**src/rtl/boardman_v2_host.sv**
```systemverilog
// boardman_v2_host: host-side initiator for the board-manager serial protocol.
// Packs a single-word read/write request into a COBS frame toward UART TX and
// decodes the COBS reply from UART RX into read data or an error strobe.
// Optional reply timeout is built only when BOARDMAN_HOST_TIMEOUT_EN is defined.
module boardman_v2_host #(
   parameter int TIMEOUT_CYCLES = 100000
) (
   input  logic        clk,
   input  logic        rst,
   input  logic [19:0] req_adr_i,
   input  logic [31:0] req_dat_i,
   input  logic        req_wr_i,
   input  logic        req_valid_i,
   output logic        req_ready_o,
   output logic [31:0] rsp_dat_o,
   output logic        rsp_err_o,
   output logic        rsp_valid_o,
   output logic [7:0]  m_axis_tdata,
   output logic        m_axis_tvalid,
   input  logic        m_axis_tready,
   input  logic [7:0]  s_axis_tdata,
   input  logic        s_axis_tvalid,
   output logic        s_axis_tready
);

   typedef enum logic [2:0] {IDLE, ENC, TX, RX, RSP} state_t;

   state_t      state;

   // raw payload (entry 7 is never part of a frame, kept so 3-bit indices stay in range)
   logic [7:0]  pbuf [0:7];
   logic [2:0]  plen;
   // encoder: backward scan, run = non-zero bytes seen since the next zero/end
   logic [2:0]  enc_idx;
   logic [2:0]  run;
   // encoded frame body: txb[0] is the leading code, txb[i+1] replaces pbuf[i]
   logic [7:0]  txb [0:7];
   logic [3:0]  tx_idx;
   // decoder state
   logic [7:0]  rxb [0:7];
   logic [2:0]  rx_len;
   logic        rx_ovf;
   logic        rx_started;
   logic        rx_pend;
   logic [7:0]  rx_cnt;

`ifdef BOARDMAN_HOST_TIMEOUT_EN
   localparam int TW = $clog2(TIMEOUT_CYCLES + 1);
   logic [TW-1:0] tcnt;
`endif

   logic        enc_zero;
   logic [2:0]  enc_run;
   logic [7:0]  enc_code;
   logic [7:0]  enc_first;
   logic        is_wr;
   logic [2:0]  exp_len;
   logic        echo_ok;
   logic        rsp_bad;
   logic        s_hs;
   logic        app_en;
   logic [7:0]  app_dat;

   // encoder step for the current byte and reply checks for the finished frame
   always_comb begin
      enc_zero  = (pbuf[enc_idx] == 8'h00);
      enc_run   = enc_zero ? 3'd0 : run + 3'd1;
      enc_code  = {5'd0, run} + 8'd1;
      enc_first = {5'd0, enc_run} + 8'd1;
      is_wr     = pbuf[0][7];
      exp_len   = is_wr ? 3'd3 : 3'd7;
      echo_ok   = (rxb[0] == pbuf[0]) && (rxb[1] == pbuf[1]) && (rxb[2] == pbuf[2]);
      // rx_cnt != 0 at the delimiter means a code byte promised more literals
      rsp_bad   = rx_ovf || (rx_len != exp_len) || !echo_ok || (rx_cnt != 8'd0);
      s_hs      = s_axis_tvalid && s_axis_tready;
      // code byte: emit the zero implied by the previous group; literal: store it
      app_en    = (rx_cnt == 8'd0) ? rx_pend : 1'b1;
      app_dat   = (rx_cnt == 8'd0) ? 8'h00 : s_axis_tdata;
   end

   // main protocol FSM with registered outputs
   always_ff @(posedge clk or posedge rst) begin
      if (rst) begin
         state         <= IDLE;
         req_ready_o   <= 1'b0;
         rsp_valid_o   <= 1'b0;
         rsp_err_o     <= 1'b0;
         rsp_dat_o     <= 32'd0;
         m_axis_tvalid <= 1'b0;
         m_axis_tdata  <= 8'd0;
         s_axis_tready <= 1'b0;
         plen          <= 3'd0;
         enc_idx       <= 3'd0;
         run           <= 3'd0;
         tx_idx        <= 4'd0;
         rx_len        <= 3'd0;
         rx_ovf        <= 1'b0;
         rx_started    <= 1'b0;
         rx_pend       <= 1'b0;
         rx_cnt        <= 8'd0;
         for (int i = 0; i < 8; i++) begin
            pbuf[i] <= 8'd0;
            txb[i]  <= 8'd0;
            rxb[i]  <= 8'd0;
         end
`ifdef BOARDMAN_HOST_TIMEOUT_EN
         tcnt          <= '0;
`endif
      end else begin
         // RX side never blocks; bytes outside RX are simply dropped
         s_axis_tready <= 1'b1;
         case (state)
            IDLE: begin
               req_ready_o <= 1'b1;
               if (req_valid_i && req_ready_o) begin
                  req_ready_o <= 1'b0;
                  pbuf[0]     <= {req_wr_i, 1'b0, req_adr_i[19:14]};
                  pbuf[1]     <= req_adr_i[13:6];
                  pbuf[2]     <= {req_adr_i[5:0], 2'b00};
                  pbuf[3]     <= req_dat_i[31:24];
                  pbuf[4]     <= req_dat_i[23:16];
                  pbuf[5]     <= req_dat_i[15:8];
                  pbuf[6]     <= req_dat_i[7:0];
                  pbuf[7]     <= 8'd0;
                  plen        <= req_wr_i ? 3'd7 : 3'd3;
                  enc_idx     <= req_wr_i ? 3'd6 : 3'd2;
                  run         <= 3'd0;
                  state       <= ENC;
               end
            end
            ENC: begin
               txb[enc_idx + 3'd1] <= enc_zero ? enc_code : pbuf[enc_idx];
               run <= enc_run;
               if (enc_idx == 3'd0) begin
                  txb[0]        <= enc_first;
                  m_axis_tdata  <= enc_first;
                  m_axis_tvalid <= 1'b1;
                  tx_idx        <= 4'd0;
                  state         <= TX;
               end else begin
                  enc_idx <= enc_idx - 3'd1;
               end
            end
            TX: begin
               if (m_axis_tvalid && m_axis_tready) begin
                  if (tx_idx == {1'b0, plen} + 4'd1) begin
                     // delimiter just went out
                     m_axis_tvalid <= 1'b0;
                     m_axis_tdata  <= 8'd0;
                     rx_len        <= 3'd0;
                     rx_ovf        <= 1'b0;
                     rx_started    <= 1'b0;
                     rx_pend       <= 1'b0;
                     rx_cnt        <= 8'd0;
`ifdef BOARDMAN_HOST_TIMEOUT_EN
                     tcnt          <= '0;
`endif
                     state         <= RX;
                  end else begin
                     tx_idx       <= tx_idx + 4'd1;
                     m_axis_tdata <= (tx_idx == {1'b0, plen}) ? 8'h00 : txb[tx_idx[2:0] + 3'd1];
                  end
               end
            end
            RX: begin
               if (s_hs) begin
`ifdef BOARDMAN_HOST_TIMEOUT_EN
                  tcnt <= '0;
`endif
                  if (s_axis_tdata == 8'h00) begin
                     // a leading delimiter is an empty frame and is ignored
                     if (rx_started) begin
                        rsp_valid_o <= 1'b1;
                        rsp_err_o   <= rsp_bad;
                        rsp_dat_o   <= (!rsp_bad && !is_wr) ? {rxb[3], rxb[4], rxb[5], rxb[6]} : 32'd0;
                        state       <= RSP;
                     end
                  end else begin
                     rx_started <= 1'b1;
                     if (app_en) begin
                        if (rx_len == 3'd7) begin
                           rx_ovf <= 1'b1;
                        end else begin
                           rxb[rx_len] <= app_dat;
                           rx_len      <= rx_len + 3'd1;
                        end
                     end
                     if (rx_cnt == 8'd0) begin
                        rx_cnt  <= s_axis_tdata - 8'd1;
                        rx_pend <= (s_axis_tdata != 8'hFF);
                     end else begin
                        rx_cnt <= rx_cnt - 8'd1;
                     end
                  end
               end
`ifdef BOARDMAN_HOST_TIMEOUT_EN
               else if (tcnt == TW'(TIMEOUT_CYCLES - 1)) begin
                  rsp_valid_o <= 1'b1;
                  rsp_err_o   <= 1'b1;
                  rsp_dat_o   <= 32'd0;
                  state       <= RSP;
               end else begin
                  tcnt <= tcnt + 1'b1;
               end
`endif
            end
            RSP: begin
               rsp_valid_o <= 1'b0;
               rsp_err_o   <= 1'b0;
               rsp_dat_o   <= 32'd0;
               req_ready_o <= 1'b1;
               state       <= IDLE;
            end
            default: state <= IDLE;
         endcase
      end
   end

endmodule

```
**config.mk**
```make
export PLATFORM = asap7
export DESIGN_NAME = boardman_v2_host
export DESIGN_NICKNAME = d
export VERILOG_FILES = /design/src/rtl/boardman_v2_host.sv
export SDC_FILE = /design/constraint.sdc
export NUM_CORES = 1
export LEC_CHECK = 0
export ABC_CLOCK_PERIOD_IN_PS = 910
export BUFFER_PORTS_ARGS = -buffer_cell BUFx2_ASAP7_75t_R
export CAP_MARGIN = 20
export CORE_UTILIZATION = 50
export CORNER = TC
export CTS_CLUSTER_DIAMETER = 8
export DETAILED_ROUTE_END_ITERATION = 12
export PLACE_DENSITY = 0.7
export SYNTH_ARGS = -nofsm -noshare
export SYNTH_HDL_FRONTEND = slang
export SYNTH_SLANG_ARGS = --single-unit
```
**constraint.sdc**
```tcl
# times in ps, capacitances in fF
create_clock -name clk -period 910 [get_ports clk]
set_clock_uncertainty 10 [all_clocks]
set_input_delay 182 -clock clk [delete_from_list [all_inputs] [get_ports clk]]
set_output_delay 182 -clock clk [all_outputs]
set_load 1 [all_outputs]
```
# After elaboration in Yosys (flattened, before gate mapping)
# Index checks and enable logic that the tools add are counted.
[classes]
eq_ne = 26
order_cmp = 6
muxes = 86
n_reduce_logical = 38
addsub = 11
n_bitwise = 6
[ops]
columns = ["op", "n"]
rows = [
  ["$mux W8", 18],
  ["$bwmux W64", 2],
  ["$mux W32", 4],
  ["$pmux W32 S2", 1],
  ["$mux W3", 20],
  ["$bmux W8 S3", 2],
  ["$demux W8 S3", 2],
  ["$pmux W8 S2", 2],
  ["$ne A2 B2 Y1 const B", 14],
  ["$eq A8 B8 Y1", 3],
  ["$logic_not A8 Y1", 3],
  ["$reduce_and A7 Y1", 3],
  ["$mux W1", 20],
  ["$pmux W3 S2", 3],
  ["$ge A4 B4 Y1 const B", 4],
  ["$not A3 Y4", 4],
  ["$sub A8 B1 Y8 const B", 2],
  ["$pmux W1 S2", 7],
  ["$add A3 B1 Y3 const B", 4],
  ["$add A3 B1 Y4 const B", 3],
  ["$mux W4", 3],
  ["$pmux W3 S4", 1],
  ["$reduce_and A4 Y1", 3],
  ["$reduce_and A5 Y1", 2],
  ["other kinds (21)", 43],
]
[word_totals]
inputBits = 66
wordCells = 213
ff_bits = 256

# Depth between registers and ports, before layout
# Gate-level depths: netlist of run 1.
[depth]
word_depth = 13
ltp_mapped = 13

# Least setup slack after synthesis of run 1
# OpenSTA, ideal clock, no wires.
[synth_timing]
path_type = "in2reg"
startpoint = "in s_axis_tdata[5]"
endpoint = "reg rxb[57] in the netlist's numbering"
arrival_time_ps = 477.2
cell_stages = 9
slack_ps = 404.0
path_buffers = 2
setup_ps = 18.8
cell_sequence = "OR4x1 > OR5x1 > OA211x2 > OA211x2 > BUFx6f > AND5x2 > BUFx6f > NOR2x1 > AO21x2"
[synth_between]
elab_chain_cells = 3
[synth_rtl]
columns = ["element", "line_no", "source"]
rows = [
  ["start, declared", "21", "input logic [7:0] s_axis_tdata,"],
  ["$logic_not A8 Y1", "170", "if (s_axis_tdata == 8'h00) begin"],
  ["$not A1 Y1 (no source line)", "--", ""],
  ["$reduce_and A5 Y1 (no source line)", "--", ""],
  ["end signal, assigned by index", "184", "rxb[rx_len] <= app_dat;"],
  ["end, declared", "40", "logic [7:0] rxb [0:7];"],
]
# Every way passes these cells.
# A chain may end at the register's enable or synchronous reset.

# Final worst setup path of run 1
[layout_timing]
startpoint = "reg enc_idx[1]"
endpoint = "reg txb[9] in the netlist's numbering"
[layout_between]
elab_chain_cells = 7
word_cells_on_any_way = 14
classes_between = "1 x add/sub; 2 x order compare; 7 x mux; 2 x bitwise; 2 x reduce/logical"
[layout_rtl]
columns = ["element", "line_no", "source"]
rows = [
  ["start, declared", "34", "logic [2:0] enc_idx;"],
  ["start signal, assigned", "126", "enc_idx <= req_wr_i ? 3'd6 : 3'd2;"],
  ["start signal, assigned", "141", "enc_idx <= enc_idx - 3'd1;"],
  ["$add A3 B1 Y3 / $not A3 Y4 (equally long branches)", "132, 66", ""],
  ["$not A3 Y4 / $bmux W8 S3 (equally long branches)", "132, 66", ""],
  ["$ge A4 B4 Y1 (not written as such), or another cell as far along", "132", "txb[enc_idx + 3'd1] <= enc_zero ? enc_code : pbuf[enc_idx];"],
  ["$logic_and A1 B1 Y1 (not written as such) / $mux W8 (equally long branches)", "132, 66", ""],
  ["$mux W8 / $logic_not A8 Y1 (equally long branches)", "132, 66", ""],
  ["$demux W8 S3 / $mux W8 (equally long branches)", "132", ""],
  ["$bwmux W64 *", "132", ""],
  ["end signal, assigned by index", "132", ""],
  ["end, declared", "37", "logic [7:0] txb [0:7];"],
]
# Every way passes the cells marked *; elsewhere a longest branch is shown, timed or not. The select of a mux whose other input is x is not followed.

==> impl_metrics.tcl, run 1 <==
set metrics [dict create \
    layout_common_cells "TIEHIx1, DFFASRHQNx1, BUFx2" \
    synthFlopType "DFFASRHQNx1" \
    rows 70 \
    critPathKind "reg -> reg" \
    area_growth_pct 13.1 \
    status "complete, but fails checks" \
    insertion_delay_ps 103 \
    grt.m2_usage 0.265 \
    postCtsSetupBuffers 0 \
    rrSetupSlack_ps 321 \
    ys_seq_area_frac 0.506 \
    synth_async_sr_flop_share 1.00 \
    worstPathArrival_ps 663 \
    cap_violations 0 \
    hpwl_microns 2620 \
    synth_cells 1183 \
    start_util 0.505 \
    slowest_stage "DFFASRHQNx1" \
    p_leak_nw 137 \
    critPathCaptureType "flop" \
    synth_top_area_share 0.506 \
    timing.final.crit_period_ps 589 \
    ys_ff_latch 242 \
    grt_busiest_layer "M2" \
    m3_usage 0.205 \
    root_buffer "BUFx4" \
    syn_area_sq_um 181 \
    slew_headroom -0.0673 \
    ys_types 41 \
    clock-sinks 242 \
    yosys.area.top_type "DFFASRHQNx1" \
    drt_iter0_drc 468 \
    instances_no_fill 1652 \
    vias 12200 \
    ant_nets 0 \
    startpoint_type "flop" \
    port_buffers 110 \
    crit_end "txb[9]$_DFFE_PP0P_" \
    cts_resized 0 \
    critPathBufInv 1 \
    critical-path-max-stage-delay_ps 145 \
    fin_crit_sh 0.647 \
    r2r_cells 8 \
    htree_levels 1 \
    cts-buffers-inserted 29 \
    r2r_start "enc_idx[1]$_DFFE_PP0P_" \
    die_x_microns 21.0 \
    setup_viol 0 \
    path_cells "INVx1, AND3x1, OR3x1, AND2x2, OR4x1, OR2x2, OAI21x1, OA21x2" \
    use_m4 0.0242 \
    rsz0062_at_grt "no" \
    crit_required_ps 984 \
    drc 0 \
    drtPass1Iterations 4 \
    io-pin-count 111 \
    critPathMaxFanout 31 \
    p_per_area_nw_per_um2 7390 \
    antenna_cells 0 \
    crit_cells 8 \
    tightest_slew_ps 342 \
    max_freq_mhz 1700 \
    first_global_vias 11000 \
    yosys_warnings 1 \
    core-area_sq_um 359 \
    postCtsHoldBufs 0 \
    cts_buffer_depth 3 \
    dp.cells 1603 \
    grt_max_degree 127 \
    grt.total_usage 0.104 \
    mostFrequentLayoutCell "TIEHIx1" \
    critPathTopFamily "simple AND/OR/NAND/NOR gates" \
    syn_avg_cell_area_sq_um 0.153 \
    timing.rr.end "txb[9]$_DFFE_PP0P_" \
    grt_pass1_wl_microns 5910 \
    wire_per_inst_microns 2.29 \
    totalWireLength_microns 3780 \
    startpoint "enc_idx[1]$_DFFE_PP0P_" \
    drive_above_1_share 0.278 \
    overflow 0 \
    die-area_sq_um 443 \
    failed_checks "max-slew violations" \
    slew_violations 35 \
    hold_violations 0 \
    avgViaCountPerCell 7.36 \
    clk_pin_slew_ps 17 \
    die_h_microns 21.0 \
    tns_ps 0 \
    synthTopCellsByArea "DFFASRHQNx1, AO21x1, OA21x2" \
    ir_worst_vdd_uv 1810 \
    final_net_count 1560 \
    cts_tree "built" \
    hold_class "reg -> reg" \
    gp_congestion 0.591 \
]
-- metal layers --
layer / wire length (microns) / share of wire / vias up
M1: - / - / 4402
M2: 1440 / 0.38 / 6838
M3: 1820 / 0.48 / 836
M4: 440 / 0.12 / 86
M5: 77 / 0.020 / 0
M6: 0 / 0 / 0
M7: 0 / 0 / -
-- sequential cells by signal (all words and copies together) (netlist names), 4 cells and up --
name          flops
rx_cnt            8
m_axis_tdata      8
rxb              56
rsp_dat_o        32
pbuf             52
txb              60
tx_idx            4
-- power breakdown --
part	switching, mW	internal [mW]
Sequential	0.121	0.462
Clock	0.108	0.148
Combinational	0.338	0.337
-- layout make-up --
| cell class | instances | area (sq um) |
|---|---|---|
| tie cells | 243 | 10.6 |
| multi-input cells | 751 | 77.8 |
| fillers | 1887 | 154 |
| inverters | 112 | 4.94 |
| well taps | 140 | 4.08 |
| clock buffers | 49 | 7.29 |
| flip-flops and latches | 242 | 91.7 |
| repair buffers | 115 | 8.63 |
-- worst register-to-register path, delay by kind of cell, from the launching register on --
| kind | cells | stage delay, ps |
|---|---|---|
| flops | 1 | 145 |
| compound gates | 2 | 78 |
| buf+inv | 1 | 138 |
| simple gates | 5 | 199 |
-- logic make-up (layout without fill, tap and decap cells) --
family                    Yosys count  count (layout)  share of synthesized area
AOI/OAI and AO/OA                 382             382                      0.238
xor gates and xnor gates           19              19                     0.0169
buffers and inverters             189             276                     0.0650
DFF                               242             242                      0.506
other                               1             243                   0.000241
and+or+nand+nor                   350             350                      0.174
-- through the flow --
| stage | setup slack [ps] | cell area, sq um | hold WS, ps | total power [mW] | util |
|---|---|---|---|---|---|
| after floorplan | 51.2 | 192 | 45.1 | 1.19 | - |
| after global placement | 336 | 198 | 47.5 | 1.25 | 0.551 |
| after detailed placement | 330 | 198 | 47.1 | 1.26 | 0.551 |
| after CTS | 328 | 205 | 46.2 | 1.51 | 0.571 |
| after global routing | 299 | 205 | 46.8 | 1.57 | 0.571 |
| final | 321 | 205 | 44.6 | 1.51 | 0.571 |
-- cells in the mapped netlist (all sizes together), types with 11 or more instances --
library cell	count
OA22	11
OA21	95
OAI21	11
AND2	75
OA211	17
NOR2	82
AOI21	33
OAI22	52
BUF	77
OR3	23
NAND2	91
AND3	28
XOR2	11
INV	112
OR2	21
DFFASRHQN	242
AND4	14
AO21	121
-- worst min path at each step --
stage / startpoint / to / cells after the start
after floorplan: m_axis_tdata[4]$_DFFE_PP0P_ / m_axis_tdata[4]$_DFFE_PP0P_ / 1
after global placement: rsp_dat_o[17]$_DFFE_PP0P_ / rsp_dat_o[17]$_DFFE_PP0P_ / 1
after detailed placement: rsp_dat_o[2]$_DFFE_PP0P_ / rsp_dat_o[2]$_DFFE_PP0P_ / 1
after CTS: rxb[27]$_DFFE_PP0P_ / rsp_dat_o[19]$_DFFE_PP0P_ / 1
after global routing: rxb[15]$_DFFE_PP0P_ / rsp_dat_o[7]$_DFFE_PP0P_ / 1
final: rxb[23]$_DFFE_PP0P_ / rsp_dat_o[15]$_DFFE_PP0P_ / 1
(Power assumes the default switching activity.)
==> inputs of run 2 (changes only) <==
--- a/config.mk
+++ b/config.mk
@@ -5,7 +5,8 @@
 export SDC_FILE = /design/constraint.sdc
 export NUM_CORES = 1
 export LEC_CHECK = 0
-export ABC_CLOCK_PERIOD_IN_PS = 910
+export ABC_AREA = 1
+export ABC_CLOCK_PERIOD_IN_PS = 590
 export BUFFER_PORTS_ARGS = -buffer_cell BUFx2_ASAP7_75t_R
 export CAP_MARGIN = 20
 export CORE_UTILIZATION = 50
==> constraint.sdc (replaced) <==
# times in ps, capacitances in fF
create_clock -name clk -period 590 [get_ports clk]
set_clock_uncertainty 10 [all_clocks]
set_input_delay 118 -clock clk [delete_from_list [all_inputs] [get_ports clk]]
set_output_delay 118 -clock clk [all_outputs]
set_load 1 [all_outputs]
==> impl_metrics.tcl, run 2 <==
set metrics [dict create \
    start_util 0.509 \
    tns_ps 0 \
    timing.final.crit_period_ps 477 \
    ys_ff_latch 242 \
    tightest_slew_ps 205 \
    worst_slack_ps 113 \
    ir_worst_vdd_uv 3240 \
    placed_cell_area_sq_um 220 \
    path_common_cell "NAND2x1" \
    clock-sinks 242 \
    mostFrequentLayoutCell "TIEHIx1" \
    vias 13500 \
    max_freq_mhz 2100 \
    totalWireLength_microns 4130 \
    core-area_sq_um 394 \
    dp_worst_setup_slack_ps 122 \
    syn_area_sq_um 200 \
    startpoint_type "flop" \
    critical-path-max-stage-delay_ps 120 \
    crit_required_ps 657 \
    gp_congestion 0.595 \
    first_global_vias 12500 \
    clk_pin_slew_ps 16 \
    setup_viol 0 \
    wire_per_inst_microns 2.16 \
    drtPass1Iterations 4 \
    cts_resized 0 \
    overflow 0 \
    critPathTopFamily "simple AND/OR/NAND/NOR gates" \
    cap_violations 0 \
    insertion_delay_ps 103 \
    ys_types 40 \
    yosys-top-cells-count "DFFASRHQNx1, INVx1, AO21x1, NOR2x1, NAND2x1" \
    cts_buffer_depth 3 \
    critPathMaxFanout 15 \
    grt_max_degree 77 \
    status "complete, no violations" \
    io-pin-count 111 \
    hpwl_microns 3030 \
    yosys_warnings 1 \
    die_x_microns 22.0 \
    regMostFlops "txb" \
    path_cells "NAND2x1, NOR2x2, OA21x2, NAND2x1, INVx1, AO21x1, NAND2x1" \
    slowest_stage "DFFASRHQNx1" \
    die-area_sq_um 485 \
    hold_class "in -> async" \
    fin_area_sq_um 227 \
    cts-buffers-inserted 29 \
    rows 73 \
    cts_tree "built" \
    p_leak_nw 154 \
    rsz0062_at_grt "no" \
    postCtsHoldBufs 0 \
    antenna_cells 0 \
    slew_violations 0 \
    synth_async_sr_flop_share 1.00 \
    synthTopCellsByArea "DFFASRHQNx1, AO21x1, NOR2x1" \
    critPathKind "reg -> reg" \
    largestRegisters "txb: 60 flops, rxb: 56 flops, pbuf: 52 flops" \
    hold_violations 0 \
    synth_cells 1416 \
    critPathCaptureType "flop" \
    grt_pass1_wl_microns 6580 \
    slew_headroom 0.359 \
    synth.most_common_cell "DFFASRHQNx1" \
    critPathBufInv 1 \
    drive_above_1_share 0.190 \
    root_buffer "BUFx4" \
    ys_seq_area_frac 0.458 \
    avgViaCountPerCell 7.04 \
    grt.total_usage 0.104 \
    largest_reg_flops 60 \
    layout_common_cells "TIEHIx1, DFFASRHQNx1, INVx1" \
    fin_crit_sh 0.808 \
    synth_top_area_share 0.458 \
    syn_avg_cell_area_sq_um 0.141 \
    worstPathArrival_ps 543 \
    drc 0 \
    synthFlopType "DFFASRHQNx1" \
    port_buffers 110 \
    area_growth_pct 13.3 \
    fillers 2169 \
    p_per_area_nw_per_um2 10600 \
    postCtsSetupBuffers 0 \
    die_h_microns 22.0 \
    htree_levels 1 \
    yosys.area.top_type "DFFASRHQNx1" \
    ant_nets 0 \
    final_net_count 1815 \
    holdWs_ps 21.9 \
    drt_iter0_drc 307 \
]
==> run 2: cell types whose count changed after synthesis, sizes merged, moves of 32 or more <==
cell	before	now
OAI21	11	86
NAND2	91	140
NOR2	82	154
OAI22	52	10
INV	112	174
OA21	95	20
AO21	121	153
NAND3	0	54
AOI21	33	75
==> run 2: logic make-up after synthesis <==
| logic type | Yosys count | synth area share |
|---|---|---|
| other | 1 | 0.000218 |
| flip-flops | 242 | 0.458 |
| AO/OA/AOI/OAI | 383 | 0.205 |
| XOR/XNOR | 15 | 0.0120 |
| buffers and inverters | 245 | 0.0670 |
| AND/OR/NAND/NOR | 530 | 0.257 |
==> run 2: stage by stage <==
stage | total power, mW | util | cells
2_1_floorplan | 1.87 | - | 1658
3_3_place_gp | 2.01 | 0.558 | 1864
6_report | 2.41 | 0.576 | 1912
3_5_place_dp | 2.02 | 0.558 | 1864
4_1_cts | 2.42 | 0.576 | 1912
5_1_grt | 2.50 | 0.576 | 1912
==> run 2: worst paths after layout <==
path / start / endpoint / slack (ps) / depth (start not counted)
setup / recovery: enc_idx[1]$_DFFE_PP0P_ / m_axis_tvalid$_DFFE_PP0P_ / 113 / 7
hold / removal: rst / rsp_dat_o[27]$_DFFE_PP0P_ / 22 / 2
setup reg to reg: enc_idx[1]$_DFFE_PP0P_ / m_axis_tvalid$_DFFE_PP0P_ / 113 / 7
hold reg to reg: txb[54]$_DFFE_PP0P_ / txb[54]$_DFFE_PP0P_ / 50 / 1
max in group asynchronous: rst / pbuf[12]$_DFFE_PP0P_ / 400 / 3
min in group clk: req_adr_i[18] / pbuf[60]$_DFFE_PP0P_ / 24 / 2
==> run 2: per-layer routing <==
| metal | GRT usage | vias up | routed length (microns) |
|---|---|---|---|
| M3 | 0.203 | 720 | 1970 |
| M1 | - | 5034 | - |
| M7 | 0 | - | 0 |
| M2 | 0.264 | 7609 | 1650 |
| M6 | 0 | 0 | 0 |
| M4 | 0.0246 | 98 | 407 |
| M5 | 0.0185 | 0 | 95 |
==> run 2: report_power, final <==
group	internal, mW	switching, mW	total [mW]
Clock	0.231	0.168	0.399
Sequential	0.662	0.139	0.801
Combinational	0.462	0.751	1.21
Total	1.36	1.06	2.41
==> run 2: area by class of cell <==
class / instances / area (sq um) / share of cell area
inverters: 174 / 7.80 / 0.0344
repair buffers: 131 / 10.1 / 0.0445
tie cells: 243 / 10.6 / 0.0468
flip-flops and latches: 242 / 91.7 / 0.404
clock buffers: 48 / 7.32 / 0.0323
multi-input cells: 928 / 95.1 / 0.419
well taps: 146 / 4.26 / 0.0188
==> inputs of run 3 (changes only) <==
--- a/config.mk
+++ b/config.mk
@@ -6,7 +6,7 @@
 export NUM_CORES = 1
 export LEC_CHECK = 0
 export ABC_AREA = 1
-export ABC_CLOCK_PERIOD_IN_PS = 590
+export ABC_CLOCK_PERIOD_IN_PS = 444
 export BUFFER_PORTS_ARGS = -buffer_cell BUFx2_ASAP7_75t_R
 export CAP_MARGIN = 20
 export CORE_UTILIZATION = 50
==> constraint.sdc (replaced) <==
# times in ps, capacitances in fF
create_clock -name clk -period 444 [get_ports clk]
set_clock_uncertainty 10 [all_clocks]
set_input_delay 88.8 -clock clk [delete_from_list [all_inputs] [get_ports clk]]
set_output_delay 88.8 -clock clk [all_outputs]
set_load 1 [all_outputs]
==> impl_metrics.tcl, run 3 (synthesis results as in run 2) <==
set metrics [dict create \
    status "complete, no violations" \
    ant_nets 0 \
    core-area_sq_um 394 \
    grt_max_degree 75 \
    rows 73 \
    holdWs_ps 8.47 \
    cts_buffer_depth 3 \
    p_per_area_nw_per_um2 14100 \
    grt_pass1_wl_microns 6570 \
    startpoint_type "flop" \
    fillers 2193 \
    worstPathArrival_ps 505 \
    vias 13800 \
    worst_slack_ps 12.3 \
    slew_violations 0 \
    insertion_delay_ps 105 \
    instances_no_fill 1976 \
    start_util 0.509 \
    drt_iter0_drc 310 \
    dp.cells 1878 \
    wire_per_inst_microns 2.11 \
    r2r_cells 9 \
    mostFrequentLayoutCell "TIEHIx1" \
    startpoint "rx_cnt[1]$_DFFE_PP0P_" \
    critPathMaxFanout 64 \
    p_leak_nw 160 \
    grt.total_usage 0.104 \
    first_global_vias 12500 \
    die_h_microns 22.0 \
    crit_end "rxb[51]$_DFFE_PP0P_" \
    drc 0 \
    cts_resized 0 \
    largestRegisters "txb: 60 flops, rxb: 56 flops, pbuf: 52 flops" \
    htree_levels 1 \
    crit_required_ps 517 \
    drive_above_1_share 0.219 \
    p_total_mw 3.26 \
    clock-sinks 242 \
    largest_reg_flops 60 \
    multiInputGateArea_sq_um 95.1 \
    cap_violations 0 \
    area_growth_pct 15.8 \
    die_x_microns 22.0 \
    layout_common_cells "TIEHIx1, DFFASRHQNx1, INVx1" \
    antenna_cells 0 \
    r2r_start "rx_cnt[1]$_DFFE_PP0P_" \
    overflow 0 \
    tightest_slew_ps 183 \
    ir_worst_vdd_uv 4870 \
    seqCellArea_sq_um 91.7 \
    totalWireLength_microns 4180 \
    clk_pin_slew_ps 15 \
    rsz0062_at_grt "no" \
    timing.final.crit_period_ps 432 \
    rrSetupSlack_ps 12 \
    hold_class "in -> reg" \
    hpwl_microns 3010 \
    tns_ps 0 \
    avgViaCountPerCell 6.98 \
    fin_crit_sh 0.972 \
    drtPass1Iterations 4 \
    regMostFlops "txb" \
    dp_worst_setup_slack_ps 50.5 \
    cts_tree "built" \
    slew_headroom 0.428 \
    timing.rr.end "rxb[51]$_DFFE_PP0P_" \
    gp_congestion 0.593 \
    cts-buffers-inserted 30 \
    final_net_count 1873 \
    root_buffer "BUFx4" \
    postCtsSetupBuffers 0 \
    setup_viol 0 \
    max_freq_mhz 2320 \
    io-pin-count 111 \
    port_buffers 110 \
    hold_violations 0 \
    critPathCaptureType "flop" \
    die-area_sq_um 485 \
    critPathKind "reg -> reg" \
]
run 3: report_power, final:
part           total, mW  switching, mW  internal, mW
sequential          1.05          0.174         0.880
clock              0.551          0.231         0.320
combinational       1.66           1.02         0.638
total               3.26           1.42          1.84
run 3: area by class of cell:
cell class              instances  area share
multi-input cells             928       0.410
flip-flops and latches        242       0.395
repair buffers                188      0.0633
tie cells                     243      0.0458
inverters                     174      0.0336
clock buffers                  53      0.0331
well taps                     146      0.0183
clock inverters                 2    0.000691
run 3: what timing repair did:
action / in CTS / in global routing
endpoints found under the setup margin: 0 / 0
hold buffers: 31 / 12
endpoints found under the hold margin: 64 / 12
run 3: metrics by stage:
| step | util | instance area, sq um |
|---|---|---|
| 2_1_floorplan | - | 211 |
| 3_3_place_gp | 0.561 | 221 |
| 3_5_place_dp | 0.561 | 221 |
| 4_1_cts | 0.587 | 231 |
| 5_1_grt | 0.589 | 232 |
| 6_report | 0.589 | 232 |
run 3: how the worst min path moves through the flow:
stage	cells past startpoint	to	startpoint	slack, ps
after floorplan	1	m_axis_tdata[4]$_DFFE_PP0P_	m_axis_tdata[4]$_DFFE_PP0P_	46
after global placement	1	txb[54]$_DFFE_PP0P_	txb[54]$_DFFE_PP0P_	49
after detailed placement	1	txb[54]$_DFFE_PP0P_	txb[54]$_DFFE_PP0P_	49
after CTS	3	pbuf[8]$_DFFE_PP0P_	req_dat_i[0]	1
after global routing	3	pbuf[52]$_DFFE_PP0P_	req_adr_i[10]	0.4
final	3	pbuf[52]$_DFFE_PP0P_	req_adr_i[10]	8
run 3: worst max-delay path: stages (launching register included):
cell	delay, ps
DFFASRHQNx1	66
AND4x1	35
AND2x2	45
INVx2	30
OA21x2	37
NAND3x2	21
NOR2x1	17
BUFx10	34
AO21x1	51
NAND2x1	12
run 3: routing by layer:
| layer | GRT usage | vias up | wire length [microns] |
|---|---|---|---|
| M7 | 0 | - | 0 |
| M6 | 0 | 0 | 3 |
| M5 | 0.0222 | 2 | 115 |
| M4 | 0.0230 | 123 | 386 |
| M3 | 0.205 | 711 | 2020 |
| M2 | 0.262 | 7802 | 1650 |
| M1 | - | 5156 | - |
